--- config.mk ---
export PLATFORM = ihp-sg13g2
export DESIGN_NAME = writeback_regfile
export DESIGN_NICKNAME = d
export VERILOG_FILES = /design/src/rtl/writeback_regfile.sv
export SDC_FILE = /design/constraint.sdc
export NUM_CORES = 1
export LEC_CHECK = 0
export BUFFER_PORTS_ARGS = -buffer_cell sg13g2_buf_2
export CAP_MARGIN = 20
export CORE_ASPECT_RATIO = 1.75
export CORE_UTILIZATION = 45
export DETAILED_ROUTE_END_ITERATION = 6
export GPL_TIMING_DRIVEN = 0
export SLEW_MARGIN = 5
export SYNTH_ARGS = -nofsm -noshare
export SYNTH_HDL_FRONTEND = slang
export SYNTH_SLANG_ARGS = --single-unit
export TNS_END_PERCENT = 20
--- constraint.sdc ---
create_clock -name clk -period 4.8 [get_ports clk]
set_input_delay 1.2 -clock clk [delete_from_list [all_inputs] [get_ports clk]]
set_output_delay 1.2 -clock clk [all_outputs]
set_load 0.02 [all_outputs]
--- src/rtl/writeback_regfile.sv ---
// Writeback stage and 16-entry architectural register file. Plain results commit directly.
// Loads and stores run a single-outstanding memory handshake. Two read ports are forwarded.
module writeback_regfile #(
  parameter int unsigned DATA_W = 8,
  parameter int unsigned ADDR_W = 4
) (
  input  logic              clk,
  input  logic              rst,
  input  logic              in_valid,
  output logic              in_ready,
  input  logic [DATA_W-1:0] alu_out,
  input  logic [ADDR_W-1:0] write_addr,
  input  logic              mem_r,
  input  logic              mem_w,
  output logic              mem_req,
  output logic              mem_we,
  output logic [DATA_W-1:0] mem_addr,
  output logic [DATA_W-1:0] mem_wdata,
  input  logic              mem_ack,
  input  logic [DATA_W-1:0] mem_rdata,
  input  logic [ADDR_W-1:0] rd_addr_a,
  output logic [DATA_W-1:0] rd_data_a,
  input  logic [ADDR_W-1:0] rd_addr_b,
  output logic [DATA_W-1:0] rd_data_b,
  output logic              wb_valid,
  output logic [ADDR_W-1:0] wb_addr,
  output logic [DATA_W-1:0] wb_data
);

  localparam int unsigned NumRegs = 1 << ADDR_W;

  typedef enum logic [1:0] {StIdle, StLoad, StStore} state_e;

  state_e            state_q, state_d;
  logic [DATA_W-1:0] regs_q [NumRegs];
  logic [DATA_W-1:0] regs_d [NumRegs];
  logic              mem_req_q, mem_req_d;
  logic              mem_we_q, mem_we_d;
  logic [DATA_W-1:0] mem_addr_q, mem_addr_d;
  logic [DATA_W-1:0] mem_wdata_q, mem_wdata_d;
  logic [ADDR_W-1:0] dest_q, dest_d;
  logic              wb_valid_q, wb_valid_d;
  logic [ADDR_W-1:0] wb_addr_q, wb_addr_d;
  logic [DATA_W-1:0] wb_data_q, wb_data_d;

  logic              plain_acc, load_ack, wr_en;
  logic [ADDR_W-1:0] commit_addr;
  logic [DATA_W-1:0] commit_data;
  logic [DATA_W-1:0] store_data;

  assign plain_acc = in_valid && (state_q == StIdle) && !mem_r && !mem_w;
  assign load_ack  = (state_q == StLoad) && mem_ack;

  // At most one of plain_acc / load_ack can be true, so a single commit port suffices.
  always_comb begin
    commit_addr = write_addr;
    commit_data = alu_out;
    if (load_ack) begin
      commit_addr = dest_q;
      commit_data = mem_rdata;
    end
  end

  assign wr_en = (plain_acc || load_ack) && (commit_addr != '0);

  function automatic logic [DATA_W-1:0] fwd(input logic [ADDR_W-1:0] a,
                                            input logic              en,
                                            input logic [ADDR_W-1:0] ca,
                                            input logic [DATA_W-1:0] cd,
                                            input logic [DATA_W-1:0] rv);
    if (a == '0)            return '0;
    else if (en && ca == a) return cd;
    else                    return rv;
  endfunction

  assign rd_data_a  = fwd(rd_addr_a, wr_en, commit_addr, commit_data, regs_q[rd_addr_a]);
  assign rd_data_b  = fwd(rd_addr_b, wr_en, commit_addr, commit_data, regs_q[rd_addr_b]);
  assign store_data = fwd(write_addr, wr_en, commit_addr, commit_data, regs_q[write_addr]);

  always_comb begin
    regs_d = regs_q;
    if (wr_en) regs_d[commit_addr] = commit_data;
  end

  always_comb begin
    state_d     = state_q;
    mem_req_d   = mem_req_q;
    mem_we_d    = mem_we_q;
    mem_addr_d  = mem_addr_q;
    mem_wdata_d = mem_wdata_q;
    dest_d      = dest_q;
    wb_valid_d  = wr_en;
    wb_addr_d   = wr_en ? commit_addr : wb_addr_q;
    wb_data_d   = wr_en ? commit_data : wb_data_q;
    unique case (state_q)
      StIdle: begin
        if (in_valid && mem_r) begin
          state_d    = StLoad;
          mem_req_d  = 1'b1;
          mem_we_d   = 1'b0;
          mem_addr_d = alu_out;
          dest_d     = write_addr;
        end else if (in_valid && mem_w) begin
          state_d     = StStore;
          mem_req_d   = 1'b1;
          mem_we_d    = 1'b1;
          mem_addr_d  = alu_out;
          mem_wdata_d = store_data;
        end
      end
      StLoad, StStore: begin
        if (mem_ack) begin
          state_d   = StIdle;
          mem_req_d = 1'b0;
          mem_we_d  = 1'b0;
        end
      end
      default: begin
        state_d   = StIdle;
        mem_req_d = 1'b0;
        mem_we_d  = 1'b0;
      end
    endcase
  end

  always_ff @(posedge clk or posedge rst) begin
    if (rst) begin
      state_q     <= StIdle;
      mem_req_q   <= 1'b0;
      mem_we_q    <= 1'b0;
      mem_addr_q  <= '0;
      mem_wdata_q <= '0;
      dest_q      <= '0;
      wb_valid_q  <= 1'b0;
      wb_addr_q   <= '0;
      wb_data_q   <= '0;
      for (int i = 0; i < NumRegs; i++) regs_q[i] <= '0;
    end else begin
      state_q     <= state_d;
      mem_req_q   <= mem_req_d;
      mem_we_q    <= mem_we_d;
      mem_addr_q  <= mem_addr_d;
      mem_wdata_q <= mem_wdata_d;
      dest_q      <= dest_d;
      wb_valid_q  <= wb_valid_d;
      wb_addr_q   <= wb_addr_d;
      wb_data_q   <= wb_data_d;
      regs_q      <= regs_d;
    end
  end

  assign in_ready  = (state_q == StIdle);
  assign mem_req   = mem_req_q;
  assign mem_we    = mem_we_q;
  assign mem_addr  = mem_addr_q;
  assign mem_wdata = mem_wdata_q;
  assign wb_valid  = wb_valid_q;
  assign wb_addr   = wb_addr_q;
  assign wb_data   = wb_data_q;

endmodule

-- Yosys cells after proc, flatten, opt, wreduce, memory -nomap -nowiden
Cells that the tools add are included.
- eq/ne operators: 7
- bitwise gates (word level): 5
- reduce and logical (&&, ||, !) cells: 25
- muxes and demuxes: 32
- order comparisons: 5
- operators by type and width (cell ; count):
    bitwise mux 128 bit ; 1
    2-to-1 mux 8 bit ; 16
    binary-select mux 8 bit (select 4 bit) ; 3
    demux 8 bit (select 4 bit) ; 1
    greater-or-equal comparator 5 bit (second input constant) ; 4
    inverter 4 -> 5 bit ; 4
    equality test 4 bit ; 3
    zero test 4 bit ; 3
    logical AND 1 bit ; 11
    2-to-1 mux 2 bit ; 3
    AND reduction 2 bit ; 3
    less-than comparator 5 x 1 -> 1 bit (second input constant) ; 1
    2-to-1 mux 1 bit ; 4
    2-to-1 mux 4 bit ; 1
    case mux 1 bit (2 select lines) ; 2
    case mux 2 bit (2 select lines) ; 1
    nonzero test 4 bit ; 1
    != test 3 x 1 -> 1 bit (second input constant) ; 1
    AND reduction 3 bit ; 1
    equality test 2 x 1 -> 1 bit (second input constant) ; 1
    equality test 2 bit (second input constant) ; 1
    zero test 1 bit ; 2
    zero test 2 bit ; 1
    != test 2 bit (second input constant) ; 1
    4 further kinds ; 4
- logic and storage cells: 99
- output and inout bits: 48
- bits in registers: 165
- bits of input ports: 34

-- Logic depth before layout (Yosys ltp)
- depth in word-level cells: 9
- gate-level depth with buffers: 10
- depth with buffers taken out: 6

-- Worst setup path after synthesis
No wires, ideal clock.
- path type: input to output
- start point: input port mem_ack
- end point: output port rd_data_b[0]
- stages on the path: 10
- path buffers: 4
- setup slack: 1.339 ns
- data arrival time: 2.261 ns
- required time: 3.600 ns
- cells stage by stage: buf_4 nand3b_1 buf_4 buf_16 mux2_2 xor2_1 nor3_2 nand3_1 buf_4 mux2_1
- cells in the longest elaborated chain, start to end: 7
- elaborated cells on any way between the ends: 10
- those cells by class: eq/ne (1); mux (4); reduce/logical (5)
- RTL lines (what ; line ; RTL):
    start: declaration ; 19 ; input logic mem_ack,
    logical AND 1 bit * ; 52 ; assign load_ack = (state_q == StLoad) && mem_ack;
    2-to-1 mux 4 bit ; 58 ; if (load_ack) begin
    nonzero test 4 bit ; 64 ; assign wr_en = (plain_acc || load_ack) && (commit_addr != '0);
    logical AND 1 bit ; 64 ;
    logical AND 1 bit ; 72 ; else if (en && ca == a) return cd;
    2-to-1 mux 8 bit * ; 72 ;
    2-to-1 mux 8 bit * ; 71 ; if (a == '0) return '0;
    end: declaration ; 24 ; output logic [DATA_W-1:0] rd_data_b,
Every way passes the cells marked *; elsewhere a longest branch is shown, timed or not.

-- Worst setup path after layout
- start point: input port rd_addr_b[0]
- end point: output port rd_data_b[6]
- cells in the longest elaborated chain, start to end: 6
- elaborated cells on any way between the ends: 9
- those cells by class: eq/ne (1); mux (5); bitwise (1); reduce/logical (2)
- RTL lines (what ; line ; RTL):
    start: declaration ; 23 ; input logic [ADDR_W-1:0] rd_addr_b,
    inverter 4 -> 5 bit (implied by the code) ; 77 ; assign rd_data_b = fwd(rd_addr_b, wr_en, commit_addr, commit_data, regs_q[rd_addr_b]);
    binary-select mux 8 bit (select 4 bit) ; 77 ;
    2-to-1 mux 8 bit (implied by the code) (2 in series) ; 77 ;
    2-to-1 mux 8 bit ; 72 ;
    2-to-1 mux 8 bit * ; 71 ;
Every way passes the cells marked *; elsewhere a longest branch is shown, timed or not. The select of a mux whose other input is x is not followed.

==> impl_summary.log <==
[metrics] run status: complete, but fails checks
[metrics] violations in the final reports: fanout limit
[metrics] gr ovfl total: 0
[metrics] combined area of all synthesized cells: 0.0174 mm²
[metrics] clock latency of the later-clocked register in the worst-skew pair: 380 ps
[metrics] total power: 5.09 mW
[metrics] setup slack of the critical path after layout: 168 ps
[metrics] Yosys Warn Count: 1
[metrics] count of inserted tapcells: 0
[metrics] utilization of the core after routing: 53.3%
[metrics] IO Port Bufs: 70
[metrics] relative contribution of sequential cells to total power: 50.3%
[metrics] sequential element share of the synthesized area: 43.9%
[metrics] Initial Util: 45.7%
[metrics] register bit total from synthesis: 156
[metrics] GRT Total Usage: 11.8%
[metrics] H-Tree Depth: 5
[metrics] number of buffers created by CTS: 49
[metrics] filler cell count in the final layout: 2008
[metrics] DR DRC count: 0
[metrics] WHS: 296 ps
[metrics] accumulated negative setup slack: 0 ps
[metrics] Routed Metal2 length: 23.5 mm
[metrics] number of nets produced by synthesis: 817
[metrics] postcts setup bufs: 0
[metrics] class of the worst hold path: reg2reg
[metrics] CTS sink cnt: 156
[metrics] vias per cell: 8.06
[metrics] routed length on Metal3: 18.5 mm
[metrics] Max Buffers Root-to-Sink: 3
[metrics] instance area after placement: 0.0188 mm²
[metrics] leading register cell type out of synthesis: sg13g2_dfrbpq_1
[metrics] unrepaired setup endpoints after global routing: no
[metrics] cell type with the highest aggregate area in the netlist: sg13g2_dfrbpq_1
[metrics] Startpoint Class: primary input
[metrics] leakage power figure: 1260 nW
[metrics] arrival time of data at the critical path endpoint: 3430 ps
[metrics] Synth area leaders: sg13g2_dfrbpq_1, sg13g2_mux2_1, sg13g2_mux4_1, sg13g2_buf_2, sg13g2_o21ai_1
[metrics] die width: 184 µm
[metrics] post-synth top area share: 43.9%
[metrics] fraction of final layout cells with drive strength greater than 1: 18.1%
[metrics] Final Instance Area: 0.0203 mm²
[metrics] power per standard cell area: 250 mW/mm²
[metrics] Final Hold Fails: 0
[metrics] worst vdd rail ir drop: 3.86 mV
[metrics] area growth from synthesis to layout: 16.7%
[metrics] maximum achievable frequency: 216 MHz
[metrics] global-route wire length before repair: 67.7 mm
[metrics] crit path max fanout: 8
[metrics] starting DRC count in detailed routing: 736
[metrics] non-filler cells, final: 1008
[metrics] Place WS: 111 ps
[metrics] Detail Route Antenna Nets: 0
[metrics] antenna violations before repair: 0
[metrics] number of distinct library cells after synthesis: 29
[metrics] area of the die: 0.0543 mm²
[metrics] Placed Cells incl. Taps: 955
[metrics] Cell Int Power: 3.90 mW
[metrics] Post-Synthesis Cells: 783
[metrics] data required time at the worst endpoint: 3600 ps
[metrics] most frequent cell after synthesis: sg13g2_mux2_1
[metrics] max-slew violation count: 0
[metrics] root buffer selected by CTS: sg13g2_buf_8
[metrics] category of the critical setup timing path: in2out
[metrics] final clock skew: 9.80 ps
[metrics] clk slew on worst S/H paths: 30 ps
[metrics] vertical die dimension: 295 µm
[metrics] placement row count: 68
[metrics] DR WL/cell: 47.8 µm
[metrics] Rel. slew slack: 71.0%
[metrics] vias in the first global route: 7892
[metrics] CTS tree: done
[metrics] antenna cells: 0
[metrics] endpoints failing setup: 0
[metrics] Switching Fraction: 23.4%
[metrics] kind of capture point of the worst setup path: output pin
[metrics] worst slew pin tran: 726 ps
[metrics] Net count, final: 1040
[metrics] DRT Wirelength: 48.2 mm
[metrics] largest net degree at the start of global routing: 17
[metrics] combinational cell fraction of total power: 21.0%
[metrics] number of max-fanout violations in the final report: 1
[metrics] Max Cap Viol: 0
[metrics] Synth top cells by count: sg13g2_mux2_1, sg13g2_dfrbpq_1, sg13g2_mux4_1
[metrics] wire length on Metal4: 6.01 mm
[metrics] last weighted congestion value of the routability-driven placer: 0.515
[metrics] number of search-and-repair iterations in the first detailed-routing pass: 5
[metrics] final cycle utilization of the critical path: 96.5%
[metrics] DPL Wire Length: 37.2 mm
[metrics] clock period minus final worst setup slack: 4630 ps
[metrics] total number of vias: 8128
[metrics] Synth Area per Inst: 22.2 µm²
[metrics] Switch Pwr: 1.19 mW
[metrics] clock share of power: 28.7%
[metrics] number of top-level pins: 82
[metrics] Core Region: 0.0381 mm²
==> state kept, by name (all words and copies together), names as in the netlist <==
signal,flops
mem_wdata,8
wb_valid,1
wb_data,8
mem_req,1
regs_q,120
mem_addr,8
wb_addr,4
state_q,2
dest_q,4
==> path summary, 6_finish.rpt <==
| kind | startpoint | to | slack, ps | depth (start not counted) |
|---|---|---|---|---|
| hold / removal | wb_addr[3] | wb_addr[3] | 300 | 2 |
| hold reg to reg | wb_addr[3] | wb_addr[3] | 300 | 2 |
| setup reg to reg | state_q[1] | regs_q[110] | 2330 | 14 |
| min in group asynchronous | rst | regs_q[98] | 1360 | 3 |
| setup / recovery | rd_addr_b[0] | rd_data_b[6] | 170 | 11 |
| max in group asynchronous | rst | regs_q[49] | 2660 | 6 |
==> cell usage in the layout, fill, tap and decap left out, drive strengths merged <==
master and n:
nand2 41, o21ai 48, nor2 26, or2 1
inv 11, dfrbpq 156, a221oi 6, nor2b 11
a22oi 24, nor3 31, nand3b 4, a21o 6
xnor2 2, mux2 202, nand2b 8, buf 314
nand3 2, xor2 6, mux4 75, a21oi 20
nor4 13, and2 1
==> cells by family (layout without fill, tap and decap cells) <==
family	after synthesis	in the layout	share of synthesized area, %
buffers and inverters	100	325	5.24
AOI/OAI and AO/OA	104	104	5.97
xor gates and xnor gates	8	8	0.667
muxes	277	277	37.5
and+or+nand+nor	138	138	6.79
DFF	156	156	43.9
==> final cells by class <==
type                            count  area [µm²]  share of cell area, %
Clock inverter                      4        21.8                  0.107
Timing Repair Buffer              172        1380                   6.78
Sequential cell                   156        7640                   37.6
Buffer                             93         873                   4.29
Clock buffer                       49        1500                   7.40
Inverter                            7        39.9                  0.196
Multi-Input combinational cell    527        8870                   43.6
==> per-layer routing <==
layer | GRT usage (%) | up-vias | part of all wire, %
Metal1 | - | 3605 | -
Metal2 | 30.3 | 3978 | 49
Metal3 | 15.7 | 521 | 38
Metal4 | 2.67 | 24 | 12
Metal5 | 0.150 | - | 0.51
==> power by group through the flow <==
stage | clock network (mW) | registers, mW | logic [mW]
finish | 1.46 | 2.56 | 1.07
global route | 1.52 | 2.60 | 1.14
CTS | 1.46 | 2.55 | 1.06
detailed placement | 0 | 2.56 | 1.05
global placement | 0 | 2.58 | 1.01
floorplan | 0 | 2.53 | 0.723
==> what timing repair did <==
item	CTS	global route
endpoints found under the setup margin	0	1
hold buffers	0	0
resized for setup	0	1
==> critical path, stage by stage <==
cell and delay [ps]:
sg13g2_buf_2 90, sg13g2_buf_1 380, sg13g2_buf_2 210, sg13g2_buf_1 360, sg13g2_buf_2 210, sg13g2_buf_1 240, sg13g2_a221oi_1 140, sg13g2_nor3_1 260
sg13g2_a21o_1 140, sg13g2_mux2_1 90, sg13g2_buf_2 100
(Power assumes the default switching activity.)
